===== src/rtl/mcu_rst_seq_if.sv =====
// Request/status bundle between the pad top and the reset sequencer.
// The slave side is the sequencer; dbg_state mirrors its FSM for observation.
interface mcu_rst_seq_if #(
    parameter int NUM_DOM = 4
);
    // Requests are plain levels/pulses sampled on CLK (no valid/ready pairing);
    // every status output is a registered value updated on CLK.
    logic               ext_rst_req;
    logic               sys_rst_req;
    logic [NUM_DOM-1:0] sw_rst_req;
    logic               cause_clr;
    logic [NUM_DOM-1:0] dom_rstn;
    logic               rst_busy;
    logic [2:0]         rst_cause;
    logic [1:0]         dbg_state;

    modport master (
        output ext_rst_req, sys_rst_req, sw_rst_req, cause_clr,
        input  dom_rstn, rst_busy, rst_cause, dbg_state
    );

    modport slave (
        input  ext_rst_req, sys_rst_req, sw_rst_req, cause_clr,
        output dom_rstn, rst_busy, rst_cause, dbg_state
    );
endinterface


===== src/rtl/mcu_rst_seq.sv =====
// Reset sequencer: global simultaneous assert, staggered in-order release,
// per-domain software resets and sticky cause. Option macro: RST_SEQ_SYNC_IN_EN.
module mcu_rst_seq #(
    parameter int NUM_DOM     = 4,
    parameter int HOLD_CYC    = 16,
    parameter int STAGGER_CYC = 4,
    parameter int CNT_W       = 8
) (
    input  logic         CLK,
    input  logic         RST,
    mcu_rst_seq_if.slave bus
);

    localparam int IDX_W = (NUM_DOM > 1) ? $clog2(NUM_DOM) : 1;
    localparam logic [CNT_W-1:0] HOLD_LAST = CNT_W'(HOLD_CYC - 1);
    localparam logic [CNT_W-1:0] HOLD_LOAD = CNT_W'(HOLD_CYC);
    localparam logic [CNT_W-1:0] STAG_LAST = CNT_W'(STAGGER_CYC - 1);
    localparam logic [CNT_W-1:0] CNT_ONE   = CNT_W'(1);
    localparam logic [IDX_W-1:0] IDX_LAST  = IDX_W'(NUM_DOM - 1);
    localparam logic [IDX_W-1:0] IDX_ONE   = IDX_W'(1);

    typedef enum logic [1:0] {
        ST_ASSERT  = 2'd0,
        ST_RELEASE = 2'd1,
        ST_RUN     = 2'd2
    } state_e;

    state_e             state_q;
    logic [CNT_W-1:0]   cnt_q;
    logic [IDX_W-1:0]   idx_q;
    logic [NUM_DOM-1:0] dom_rstn_q;
    logic               busy_q;
    logic [2:0]         cause_q;
    logic [2:0]         cause_d;
    logic [CNT_W-1:0]   sw_cnt_q [NUM_DOM];

    logic ext_req;
    logic glob_req;
    logic sw_any;

`ifdef RST_SEQ_SYNC_IN_EN
    // Flops come out of reset high so a pad reset still held at RST release is honoured.
    logic ext_meta_q;
    logic ext_sync_q;

    always_ff @(posedge CLK) begin
        if (RST) begin
            ext_meta_q <= 1'b1;
            ext_sync_q <= 1'b1;
        end else begin
            ext_meta_q <= bus.ext_rst_req;
            ext_sync_q <= ext_meta_q;
        end
    end

    assign ext_req = ext_sync_q;
`else
    assign ext_req = bus.ext_rst_req;
`endif

    assign glob_req = ext_req | bus.sys_rst_req;

    // Software requests only count in RUN and never for the always-on domain.
    always_comb begin
        sw_any = 1'b0;
        for (int i = 1; i < NUM_DOM; i++) begin
            sw_any = sw_any | bus.sw_rst_req[i];
        end
    end

    // New cause bits override a same-cycle clear.
    always_comb begin
        cause_d = bus.cause_clr ? 3'b000 : cause_q;
        cause_d = cause_d | {sw_any & (state_q == ST_RUN), bus.sys_rst_req, ext_req};
    end

    always_ff @(posedge CLK) begin
        if (RST) begin
            cause_q <= 3'b000;
        end else begin
            cause_q <= cause_d;
        end
    end

    always_ff @(posedge CLK) begin
        if (RST) begin
            state_q    <= ST_ASSERT;
            cnt_q      <= '0;
            idx_q      <= '0;
            dom_rstn_q <= '0;
            busy_q     <= 1'b1;
            for (int i = 0; i < NUM_DOM; i++) begin
                sw_cnt_q[i] <= '0;
            end
        end else if (glob_req) begin
            // A held request parks here with the hold counter pinned at zero.
            state_q    <= ST_ASSERT;
            cnt_q      <= '0;
            idx_q      <= '0;
            dom_rstn_q <= '0;
            busy_q     <= 1'b1;
            for (int i = 0; i < NUM_DOM; i++) begin
                sw_cnt_q[i] <= '0;
            end
        end else begin
            case (state_q)
                ST_ASSERT: begin
                    if (cnt_q == HOLD_LAST) begin
                        cnt_q <= '0;
                        if (NUM_DOM == 1) begin
                            state_q    <= ST_RUN;
                            dom_rstn_q <= '1;
                            busy_q     <= 1'b0;
                        end else begin
                            state_q       <= ST_RELEASE;
                            dom_rstn_q[0] <= 1'b1;
                            idx_q         <= IDX_ONE;
                        end
                    end else begin
                        cnt_q <= cnt_q + CNT_ONE;
                    end
                end

                ST_RELEASE: begin
                    if (cnt_q == STAG_LAST) begin
                        cnt_q             <= '0;
                        dom_rstn_q[idx_q] <= 1'b1;
                        if (idx_q == IDX_LAST) begin
                            state_q <= ST_RUN;
                            busy_q  <= 1'b0;
                        end else begin
                            idx_q <= idx_q + IDX_ONE;
                        end
                    end else begin
                        cnt_q <= cnt_q + CNT_ONE;
                    end
                end

                ST_RUN: begin
                    // Each domain counts down its own hold; a repeat request reloads it.
                    for (int i = 1; i < NUM_DOM; i++) begin
                        if (bus.sw_rst_req[i]) begin
                            sw_cnt_q[i]   <= HOLD_LOAD;
                            dom_rstn_q[i] <= 1'b0;
                        end else if (sw_cnt_q[i] == CNT_ONE) begin
                            sw_cnt_q[i]   <= '0;
                            dom_rstn_q[i] <= 1'b1;
                        end else if (sw_cnt_q[i] != '0) begin
                            sw_cnt_q[i] <= sw_cnt_q[i] - CNT_ONE;
                        end
                    end
                end

                default: begin
                    state_q    <= ST_ASSERT;
                    cnt_q      <= '0;
                    idx_q      <= '0;
                    dom_rstn_q <= '0;
                    busy_q     <= 1'b1;
                end
            endcase
        end
    end

    assign bus.dom_rstn  = dom_rstn_q;
    assign bus.rst_busy  = busy_q;
    assign bus.rst_cause = cause_q;
    assign bus.dbg_state = state_q;

endmodule


===== src/flat_wrapper.sv =====
// flat-port wrapper written by rule: the top's interface ports become plain ports
module mcu_rst_seq_flat 
#(
    parameter int NUM_DOM     = 4,
    parameter int HOLD_CYC    = 16,
    parameter int STAGGER_CYC = 4,
    parameter int CNT_W       = 8
)
  (CLK, RST, bus_ext_rst_req, bus_sys_rst_req, bus_sw_rst_req, bus_cause_clr, bus_dom_rstn, bus_rst_busy, bus_rst_cause, bus_dbg_state);
  mcu_rst_seq_if #(.NUM_DOM(NUM_DOM)) bus_i ();
  input  logic CLK;
  input  logic RST;
  input wire logic [$bits(bus_i.ext_rst_req)-1:0] bus_ext_rst_req;
  input wire logic [$bits(bus_i.sys_rst_req)-1:0] bus_sys_rst_req;
  input wire logic [$bits(bus_i.sw_rst_req)-1:0] bus_sw_rst_req;
  input wire logic [$bits(bus_i.cause_clr)-1:0] bus_cause_clr;
  output wire logic [$bits(bus_i.dom_rstn)-1:0] bus_dom_rstn;
  output wire logic [$bits(bus_i.rst_busy)-1:0] bus_rst_busy;
  output wire logic [$bits(bus_i.rst_cause)-1:0] bus_rst_cause;
  output wire logic [$bits(bus_i.dbg_state)-1:0] bus_dbg_state;
  assign bus_i.ext_rst_req = bus_ext_rst_req;
  assign bus_i.sys_rst_req = bus_sys_rst_req;
  assign bus_i.sw_rst_req = bus_sw_rst_req;
  assign bus_i.cause_clr = bus_cause_clr;
  assign bus_dom_rstn = bus_i.dom_rstn;
  assign bus_rst_busy = bus_i.rst_busy;
  assign bus_rst_cause = bus_i.rst_cause;
  assign bus_dbg_state = bus_i.dbg_state;
  mcu_rst_seq #(.NUM_DOM(NUM_DOM), .HOLD_CYC(HOLD_CYC), .STAGGER_CYC(STAGGER_CYC), .CNT_W(CNT_W)) u_core (.CLK(CLK), .RST(RST), .bus(bus_i));
endmodule

===== config.mk =====
export PLATFORM = ihp-sg13g2
export DESIGN_NAME = mcu_rst_seq_flat
export DESIGN_NICKNAME = d
export VERILOG_FILES = /design/src/rtl/mcu_rst_seq_if.sv /design/src/rtl/mcu_rst_seq.sv /design/src/flat_wrapper.sv
export SDC_FILE = /design/constraint.sdc
export NUM_CORES = 1
export LEC_CHECK = 0
export BUFFER_PORTS_ARGS = -buffer_cell sg13g2_buf_2
export CAP_MARGIN = 20
export CORE_MARGIN = 18
export CORE_UTILIZATION = 43
export CTS_CLUSTER_DIAMETER = 120
export DETAILED_ROUTE_END_ITERATION = 6
export HOLD_SLACK_MARGIN = 0.12
export PLACE_DENSITY = 0.68
export SLEW_MARGIN = 20
export SYNTH_ARGS = -nofsm -noshare
export SYNTH_HDL_FRONTEND = slang
export SYNTH_SLANG_ARGS = --single-unit

===== constraint.sdc =====
create_clock -name CLK -period 2.9 [get_ports CLK]
set_input_delay 0.145 -clock CLK [delete_from_list [all_inputs] [get_ports CLK]]
set_output_delay 0.145 -clock CLK [all_outputs]
set_load 0.02 [all_outputs]

* After elaboration in Yosys (flattened, before gate mapping)
Memory sizes are Yosys's and may differ from the RTL's. Cells that the tools add are included.
Cells by class: $add $sub $neg 5, mux-type cells 98, bitwise operators 22, order comparisons 2, reductions and logical operators 14, eq/ne operators 15
Operator list (count):
- $mux 8 | 15
- $mux 1 | 69
- $eq 8x1->1 const B | 3
- $pmux 8 s3 | 1
- $reduce_bool 8->1 | 3
- $sub 8x1->8 const B | 3
- $or 1x1->1 | 16
- $reduce_and 3->1 | 5
- $pmux 2 s3 | 2
- $mux 2 | 5
- $ne 3x3->1 const B | 3
- $pmux 3 s3 | 1
- $add 8x1->8 const B | 1
- $eq 8x2->1 const B | 1
- $eq 8x4->1 const B | 1
- $reduce_and 4->1 | 2
- $ne 2x1->1 const B | 3
- $eq 2x2->1 const B | 2
- $mux 4 | 1
- $or 4x4->4 | 1
- $reduce_or 2->1 | 2
- $lt 2x3->1 const B | 1
- $mux 3 | 1
- $not 1->1 | 3
- 11 further kinds | 11
Storage, ports and cells: memories 1, logic and storage cells 166, output and inout bits 10, input bits 9, register bits after elaboration 20, memory bits (writable) 32
Memory list:
- u_core.sw_cnt_q | words 4, width 8, read ports 3, clocked after Yosys merged registers in 0, write ports 4, RTL line mcu_rst_seq.sv:35 | logic [CNT_W-1:0] sw_cnt_q [NUM_DOM];

* Depth between registers and ports, before layout
Gate-level depths: netlist of the first run.
word-level depth 9, depth in mapped cells 6, gate-level depth less buffers 5

* Worst setup path after synthesis of the first run
Ideal clock, no wire load.
kind reg2reg, start point reg u_core.state_q[0], in the netlist u_core.bus.dbg_state[0], end point mem u_core.sw_cnt_q[1][3], in the netlist u_core.sw_cnt_q[0][11], setup time 138 ps, period minus slack after synthesis 1055 ps, path buffers 0, arrival time 917 ps, path slack 1845 ps, required time 2762 ps, cell stages (with the launch flop) 6, cell sequence dfrbpq_1 nand2b_1 or3_1 nor2_1 a21oi_1 a221oi_1
RTL lines:
- start, declared | RTL line mcu_rst_seq.sv:28 | state_e state_q;
- start signal, assigned | RTL line mcu_rst_seq.sv:87 | state_q <= ST_ASSERT;
- start signal, assigned | RTL line mcu_rst_seq.sv:97 | state_q <= ST_ASSERT;
- start signal, assigned | RTL line mcu_rst_seq.sv:111 | state_q <= ST_RUN;
- end, declared | RTL line mcu_rst_seq.sv:35

==> results.py, run 1 <==
metrics = {
    "sta": {
        "drv_fanout": 0,
        "fin_tns_setup_ps": 0,
        "skew_ps": 5.47,
        "finalHoldViolCount": 0,
        "rsz0062_at_grt": "no",
        "fin_crit_sh_pct": 49.3,
        "slew_violations": 0,
        "setup_viol": 0,
        "maxSlewHeadroom_pct": 83.0,
        "hold-worst-slack_ps": 163,
        "fmax_mhz": 700,
        "post-route-min-period_ps": 1430,
        "worst_pin_slew_ps": 427,
    },
    "routing": {
        "drc": 0,
        "via_count": 2142,
        "post_drt_wl_per_cell_um": 19.7,
        "postRouteAntennaNets": 0,
        "drtIter0Drc": 132,
        "wl_metal4_um": 151,
        "wirelength_um": 7110,
        "wl_metal3_um": 3030,
        "drt_first_pass_iters": 4,
        "drt-metal2-wl_um": 3930,
        "vias_per_cell": 5.93,
    },
    "clock_network": {
        "cts_root_buf": "buf_4",
        "clk_latency_ps": 230,
        "htree_levels": 3,
        "cts.sink_count": 44,
        "cts.reportedPaths.clkPinSlew_ps": 50,
        "postCtsSetupBuffers": 0,
        "cts_buffer_depth": 2,
        "cts_tree": "built",
        "numCtsBuffers": 9,
    },
    "power": {
        "power.leakage_nw": 318,
        "irDropWorstVdd_mv": 1.61,
        "powerDensity_nw_per_um2": 217,
    },
    "grt": {
        "grt.overflow.total": 0,
        "grt_max_degree": 9,
        "grt_use_total_pct": 5.54,
        "metal2_usage_pct": 14.8,
        "antenna_found_initial": 0,
        "grt_pass1_wl_um": 12100,
        "top_usage_layer": "Metal2",
        "grt_use_metal3_pct": 8.19,
        "first_global_vias": 2089,
        "grtUsagemetal4_pct": 0,
    },
    "setup_path": {
        "critical_path.top_delay_family": "buffers and inverters",
        "start_kind": "input port",
        "cp_max_fo": 8,
        "cp-end-kind": "flip-flop",
        "cp_data_required_time_ps": 3020,
        "crit_arrival_ps": 1550,
        "crit_buf_inv": 3,
        "cpPeakStageDelay_ps": 370,
        "cpMaxStageDelayCell": "dlygate4sd3_1",
        "crit_chain": "dlygate4sd3_1 -> buf_2 -> or3_1 -> buf_1 -> nor4_1 -> a21o_1 -> mux2_1",
        "crit_type": "in2reg",
    },
    "layout": {
        "multiInputGateArea_sq_um": 2170,
        "layout.nets": 368,
        "fill_cells": 597,
        "drive_above_1_share_pct": 11.6,
        "area_growth_pct": 15.1,
        "register_area_sq_um": 2160,
        "antenna_cells": 0,
    },
    "die": {
        "die-width_um": 138,
        "start_util_pct": 44.9,
        "taps": 0,
        "pin_count": 19,
        "rows": 26,
        "core_sq_um": 10000,
        "die_h_um": 138,
        "dieArea_sq_um": 19100,
    },
    "min_path": {
        "hold_path_class": "in2reg",
    },
    "place": {
        "place_congestion": 0.453,
        "port_buffers": 17,
        "dp_hpwl_um": 5230,
    },
    "synth": {
        "yosysTopAreaCell": "dfrbpq_1",
        "yosys_warnings": 1,
        "ys_seq_area_share_pct": 48.0,
        "netlist_instances": 281,
        "synth-seq-cells": 44,
        "ys_types": 38,
        "synth_top_cell_area_share_pct": 48.0,
        "synthTopCellsByArea": "dfrbpq_1, nor2_1, a21oi_1",
        "synth_area_sq_um": 4490,
        "syn_area_per_cell_sq_um": 16.0,
    },
    "run_status": {
        "status": "completed",
    },
    "run": {
        "drv_cap": 0,
    },
}
==> routing by layer <==
| metal | share of wire [%] | vias to the layer above |
|---|---|---|
| Metal1 | - | 1144 |
| Metal5 | 0 | - |
| Metal4 | 2.1 | 0 |
| Metal2 | 55 | 963 |
| Metal3 | 43 | 35 |
==> layout by cell type, fill, tap and decap left out, types with 2 or more instances in the layout <==
cell,count
a21o_1,6
a21oi_1,24
a21oi_2,5
a221oi_1,4
a22oi_1,7
and2_1,7
and3_1,2
buf_1,10
buf_2,17
buf_4,9
dfrbpq_1,44
dlygate4sd3_1,5
inv_1,16
mux2_1,3
nand2_1,20
nand2b_1,6
nand3_1,11
nand3b_1,3
nand4_1,3
nor2_1,34
nor2b_1,3
nor3_1,18
nor4_1,3
nor4_2,3
o21ai_1,20
or2_1,5
or2_2,2
or3_1,9
or4_1,3
tiehi,44
xnor2_1,3
xor2_1,5
==> layout make-up <==
cell class | instances | area share, %
repair buffers | 32 | 5.97
flip-flops and latches | 44 | 41.7
tie cells | 44 | 6.18
clock inverters | 4 | 0.421
inverters | 12 | 1.26
clock buffers | 9 | 2.53
multi-input cells | 216 | 41.9
==> flip-flops by register name, indices dropped and copies added (netlist names) <==
signal	flops
u_core.cnt_q	8
u_core.sw_cnt_q	24
u_core.bus.rst_busy	1
u_core.bus.rst_cause	3
u_core.idx_q	2
u_core.bus.dom_rstn	4
u_core.bus.dbg_state	2
==> path summary, 6_finish.rpt <==
kind                      startpoint                      end  slack, ps  depth (start not counted)
max                              RST   u_core.sw_cnt_q[1][11]       1470                          7
min                    bus_cause_clr  u_core.bus.rst_cause[1]        160                          4
max reg2reg  u_core.bus.dbg_state[1]    u_core.sw_cnt_q[1][6]       1480                          7
min reg2reg   u_core.sw_cnt_q[1][15]   u_core.sw_cnt_q[1][15]        280                          2
==> synth_stat cells <==
cell type	number
nand3b_1	3
nor3_1	18
or2_2	2
tiehi	1
o21ai_1	20
and3_1	2
nand2b_2	1
buf_8	2
a221oi_1	4
a21oi_2	5
and4_2	1
buf_2	2
nor2b_1	3
nand2_1	20
xor2_1	5
mux2_1	3
nor4_2	3
nor2_2	1
xnor2_1	3
a21oi_1	24
and4_1	1
inv_1	12
a21o_1	6
dfrbpq_1	44
or3_1	9
nor2_1	34
or2_1	5
nor2b_2	1
a22oi_1	7
nand2b_1	6
nand4_1	3
nand3_1	11
nor3_2	1
nor4_1	3
and2_1	7
buf_1	4
nand2_2	1
or4_1	3
==> repair_timing <==
action	4_1_cts	5_1_grt
hold buffers	5	0
resized for setup	0	0
endpoints found under the hold margin	5	0
==> power breakdown <==
part	internal, W	total, W	switching [W]
clock network	0.000118	0.000256	0.000138
logic	0.0000159	0.0000413	0.0000253
registers	0.000822	0.000824	0.00000260
total	0.000956	0.00112	0.000166
==> stage by stage <==
stage	instance area, sq um	power, W	std cells	util, %	worst slack [ps]
final	5170	0.00112	361	51.7	1470
after global routing	5170	0.00116	361	51.7	1380
after CTS	5170	0.00113	361	51.7	1470
after detailed placement	4940	0.000871	343	49.3	1490
after global placement	4940	0.000871	343	49.3	1510
after floorplan	4800	0.000859	324	-	1840
==> cell families after synthesis <==
family                 Yosys count  share of synthesized area (%)
multiplexers                     3                           1.21
XOR/XNOR                         8                           2.59
AO/OA/AOI/OAI                   66                           15.2
buffers and inverters           20                           3.56
other                            1                          0.162
flip-flops                      44                           48.0
AND/OR/NAND/NOR                139                           29.3
==> worst min-delay path, stage by stage <==
cell and delay (ps):
buf_2 50, inv_1 50, a21oi_1 80, nor2_1 30
(Power assumes the default switching activity.)
==> run 2: changes to the inputs <==
Settings changed: ABC_AREA set to 1, PLACE_DENSITY 0.68 to 0.71.
Clock period 2.9 ns to 1.15 ns, I/O delays scaled along.
==> results.py, run 2 <==
metrics = {
    "sta": {
        "worst_pin_slew_ps": 194,
        "setup_viol": 3,
        "slew_violations": 0,
        "maxSlewHeadroom_pct": 92.3,
        "skew_ps": 9.50,
        "fin_crit_sh_pct": 101,
        "drv_fanout": 0,
        "post-route-min-period_ps": 1160,
        "finalHoldViolCount": 0,
        "layout_setup_ws_ps": -7.92,
        "fin_tns_setup_ps": -17.2,
        "hold-worst-slack_ps": 141,
        "fmax_mhz": 864,
        "rsz0062_at_grt": "yes",
    },
    "layout": {
        "area_growth_pct": 28.7,
        "mostFrequentLayoutCells": "buf_1, nand2_1, tiehi",
        "mostFrequentLayoutCell": "buf_1",
        "drive_above_1_share_pct": 22.1,
        "largest_reg_flops": 24,
        "top_register": "u_core.sw_cnt_q",
        "final_core_util_pct": 56.5,
        "final_cell_area_sq_um": 5980,
        "layout.nets": 474,
        "antenna_cells": 0,
    },
    "grt": {
        "grt_use_total_pct": 6.04,
        "grt.overflow.total": 0,
        "grt_max_degree": 9,
        "first_global_vias": 2328,
        "grt_pass1_wl_um": 13300,
        "antenna_found_initial": 0,
    },
    "synth": {
        "syn_area_per_cell_sq_um": 14.0,
        "ys_seq_area_share_pct": 46.4,
        "synth_flop_cell": "dfrbpq_1",
        "ys_types": 29,
        "synth-seq-cells": 44,
        "synthTopCellsByArea": "dfrbpq_1, nand2_1, a21oi_1",
        "post-synth-top-count-cell": "nand2_1",
        "synth_area_sq_um": 4640,
        "synth_top_cell_area_share_pct": 46.4,
        "netlist_top_cells_count": "nand2_1, dfrbpq_1, inv_1",
        "yosys_warnings": 1,
        "netlist_instances": 332,
        "yosysTopAreaCell": "dfrbpq_1",
    },
    "setup_path": {
        "rrSetupSlack_ps": -8,
        "crit_arrival_ps": 1280,
        "cp_data_required_time_ps": 1270,
        "crit_type": "reg2reg",
        "start_kind": "flip-flop",
        "reg2reg_depth": 9,
        "cp-end-kind": "flip-flop",
        "cp_max_fo": 6,
    },
    "routing": {
        "vias_per_cell": 5.22,
        "drt_first_pass_iters": 4,
        "wirelength_um": 8670,
        "post_drt_wl_per_cell_um": 18.5,
        "drtIter0Drc": 165,
        "via_count": 2452,
        "postRouteAntennaNets": 0,
        "drc": 0,
    },
    "min_path": {
        "worstHoldPathCells": 4,
        "hold_path_class": "in2reg",
    },
    "clock_network": {
        "cts.sink_count": 44,
        "cts_buffer_depth": 2,
        "numCtsBuffers": 9,
        "cts_tree": "built",
        "cts_root_buf": "buf_4",
        "clk_latency_ps": 230,
        "htree_levels": 3,
        "cts.reportedPaths.clkPinSlew_ps": 50,
    },
    "die": {
        "rows": 27,
        "dieArea_sq_um": 19600,
        "taps": 0,
        "start_util_pct": 43.9,
        "pin_count": 19,
        "die-width_um": 140,
        "core_sq_um": 10600,
        "die_h_um": 140,
    },
    "place": {
        "place_congestion": 0.458,
        "dp_hpwl_um": 6180,
        "port_buffers": 17,
        "place_area_sq_um": 5300,
    },
    "run_status": {
        "status": "finished, violations left",
        "violations": "setup timing",
    },
    "power": {
        "finalPower_w": 0.00291,
        "power.leakage_nw": 310,
        "powerDensity_nw_per_um2": 486,
        "irDropWorstVdd_mv": 5.98,
    },
    "run": {
        "drv_cap": 0,
    },
}
-- run 2: repair_timing --
| action | 4_1_cts | 5_1_grt |
|---|---|---|
| setup buffers | 3 | 21 |
| hold buffers | 9 | 0 |
| hold endpoints to repair | 5 | 0 |
| endpoints found under the setup margin | 15 | 29 |
| pin swaps | 2 | 12 |
| gates resized for setup | 4 | 39 |
-- run 2: final cells by class --
class / instances / area [sq um]
Clock buffer: 12 / 152
Sequential cell: 44 / 2160
Clock inverter: 4 / 21.8
Inverter: 46 / 303
Tie cell: 44 / 319
Timing Repair Buffer: 83 / 769
Multi-Input combinational cell: 237 / 2250
Fill cell: 623 / 4600
-- run 2: worst max-delay path, stage by stage (launching register included) --
cell and delay (ps):
dfrbpq_2 260, inv_16 40, nor2_2 120, nand2_2 100
a21oi_2 90, nand2_2 140, buf_1 110, nand3_1 60
nand2_1 70, a21oi_2 60
-- run 2: per-layer routing --
| layer | vias up | routed length (um) | GRT usage, % |
|---|---|---|---|
| Metal5 | - | 0 | 0 |
| Metal2 | 1070 | 5140 | 16.0 |
| Metal4 | 0 | 207 | 0 |
| Metal3 | 41 | 3330 | 8.98 |
| Metal1 | 1341 | - | - |
-- run 2: power breakdown --
group / switching, W / internal (W)
clock network: 0.000358 / 0.000327
registers: 0.00000718 / 0.00207
logic: 0.0000837 / 0.0000588
total: 0.000449 / 0.00246
-- run 2: logic make-up (layout without fill, tap and decap cells) --
logic type,after synthesis,after routing,share of synthesized area [%]
compound gates,55,55,11.6
xor+xnor,6,6,1.88
buf+inv,50,145,7.89
flops,44,44,46.4
other cells,1,44,0.156
simple gates,176,176,32.1
-- run 2: worst paths after layout --
kind                           start                endpoint
min                bus_sw_rst_req[1]   u_core.sw_cnt_q[0][8]
min reg2reg   u_core.sw_cnt_q[1][15]  u_core.sw_cnt_q[1][15]
max reg2reg  u_core.bus.dbg_state[1]   u_core.sw_cnt_q[1][4]
max          u_core.bus.dbg_state[1]   u_core.sw_cnt_q[1][4]
-- run 2: metrics by stage --
stage	std cells	worst slack, ps
6_report	470	-7.92
5_1_grt	470	-83.9
2_1_floorplan	375	21.3
4_1_cts	449	0.719
3_3_place_gp	421	24.4
3_5_place_dp	421	-63.8
==> run 3: changes to the inputs <==
Settings changed: BUFFER_PORTS_ARGS -buffer_cell sg13g2_buf_2 to not set, DONT_BUFFER_PORTS set to 1, PLACE_DENSITY 0.71 to 0.68, SETUP_SLACK_MARGIN set to 0.3.
==> results.py, run 3 (synthesis results as in run 2) <==
metrics = {
    "run_status": {
        "status": "completed",
    },
    "die": {
        "dieArea_sq_um": 19600,
        "taps": 0,
        "rows": 27,
        "pin_count": 19,
        "die_h_um": 140,
        "die-width_um": 140,
        "core_sq_um": 10600,
        "start_util_pct": 43.9,
    },
    "sta": {
        "skew_ps": 8.42,
        "setup_viol": 0,
        "finalHoldViolCount": 0,
        "fin_tns_setup_ps": 0,
        "post-route-min-period_ps": 1120,
        "worst_pin_slew_ps": 201,
        "maxSlewHeadroom_pct": 92.0,
        "drv_fanout": 0,
        "rsz0062_at_grt": "yes",
        "fmax_mhz": 892,
        "slew_violations": 0,
        "hold-worst-slack_ps": 128,
        "fin_crit_sh_pct": 97.5,
    },
    "setup_path": {
        "cpMaxStageDelayCell": "dfrbpq_2",
        "crit_type": "reg2reg",
        "cp_common_cell": "nand2_1",
        "reg2reg_from": "u_core.bus.dbg_state[1]",
        "cp-end-kind": "flip-flop",
        "cp_max_fo": 8,
        "crit_chain": "buf_1 -> buf_8 -> nor2_2 -> nand2_2 -> o21ai_1 -> nand2_1 -> nand2_1 -> nand2_1 -> nor2_1",
        "crit_arrival_ps": 1240,
        "crit_buf_inv": 2,
        "critical_path.top_delay_family": "simple AND/OR/NAND/NOR gates",
        "cpPeakStageDelay_ps": 240,
        "cp_data_required_time_ps": 1270,
        "setup.worst_path.start": "u_core.bus.dbg_state[1]",
        "start_kind": "flip-flop",
    },
    "layout": {
        "mostFrequentLayoutCell": "buf_1",
        "mostFrequentLayoutCells": "buf_1, nand2_1, tiehi",
        "drive_above_1_share_pct": 27.0,
        "largest_reg_flops": 24,
        "fill_cells": 610,
        "instances_no_fill": 463,
        "top_register": "u_core.sw_cnt_q",
        "antenna_cells": 0,
        "area_growth_pct": 30.0,
        "layout.nets": 467,
    },
    "clock_network": {
        "htree_levels": 3,
        "numCtsBuffers": 9,
        "cts.reportedPaths.clkPinSlew_ps": 50,
        "cts_root_buf": "buf_4",
        "cts_buffer_depth": 2,
        "cts.sink_count": 44,
        "clk_latency_ps": 240,
        "cts_tree": "built",
    },
    "routing": {
        "drt-metal2-wl_um": 4610,
        "wl_metal3_um": 3450,
        "vias_per_cell": 5.29,
        "wirelength_um": 8430,
        "postRouteAntennaNets": 0,
        "via_count": 2450,
        "drt_first_pass_iters": 4,
        "drtIter0Drc": 174,
        "wl_metal4_um": 360,
        "drc": 0,
        "post_drt_wl_per_cell_um": 18.2,
    },
    "min_path": {
        "hold_path_class": "in2reg",
        "hp-start": "RST",
    },
    "grt": {
        "grt_use_total_pct": 6.07,
        "grt_max_degree": 9,
        "antenna_found_initial": 0,
        "grt.overflow.total": 0,
        "grt_pass1_wl_um": 13600,
        "first_global_vias": 2455,
    },
    "place": {
        "dp_hpwl_um": 5680,
        "dpl.cell_count": 399,
        "port_buffers": 0,
        "place_congestion": 0.451,
    },
    "power": {
        "power.leakage_nw": 309,
        "powerDensity_nw_per_um2": 482,
        "irDropWorstVdd_mv": 6.22,
    },
    "run": {
        "drv_cap": 0,
    },
}
run 3: path summary, 6_finish.rpt:
path | cells past startpoint | end | slack, ps
hold reg to reg | 2 | u_core.sw_cnt_q[0][15] | 280
hold / removal | 5 | u_core.sw_cnt_q[1][4] | 130
setup / recovery | 9 | u_core.idx_q[0] | 30
setup reg to reg | 9 | u_core.idx_q[0] | 30
run 3: routing by layer:
layer	part of all wire [%]	up-vias	track usage, %
Metal2	55	1044	15.6
Metal4	4.3	0	0.0957
Metal1	-	1338	-
Metal5	0	-	0
Metal3	41	68	9.33
run 3: layout make-up:
cell class | instances | area [sq um] | share of cell area (%)
Clock inverter | 4 | 21.8 | 0.361
Inverter | 46 | 321 | 5.32
Tie cell | 44 | 319 | 5.29
Clock buffer | 12 | 152 | 2.52
Multi-Input combinational cell | 237 | 2320 | 38.5
Sequential cell | 44 | 2180 | 36.1
Timing Repair Buffer | 76 | 719 | 11.9
run 3: worst min-delay path, delay by kind of cell:
family | cells | cell delay, ps
compound gates | 1 | 50
simple gates | 4 | 220
run 3: what timing repair did:
action | in CTS | in global routing
setup endpoints to repair | 42 | 43
hold buffers | 9 | 0
pin swaps | 9 | 11
setup buffers | 24 | 15
gates cloned | 0 | 0
resized for setup | 27 | 38
hold endpoints to repair | 17 | 0
run 3: report_power, final:
part	switching [W]	total [W]	internal, W
sequential	0.00000957	0.00208	0.00208
clock	0.000366	0.000694	0.000327
combinational	0.0000769	0.000130	0.0000531
total	0.000453	0.00291	0.00246
run 3: per-stage QoR:
stage / setup slack (ps) / power [W] / utilization [%] / area [sq um]
floorplan: 27.7 / 0.00218 / - / 5030
global placement: 38.1 / 0.00220 / 49.0 / 5180
detailed placement: 2.19 / 0.00220 / 49.0 / 5180
CTS: 47.9 / 0.00293 / 54.8 / 5800
global route: -59.6 / 0.00302 / 57.1 / 6040
finish: 28.8 / 0.00291 / 57.1 / 6040
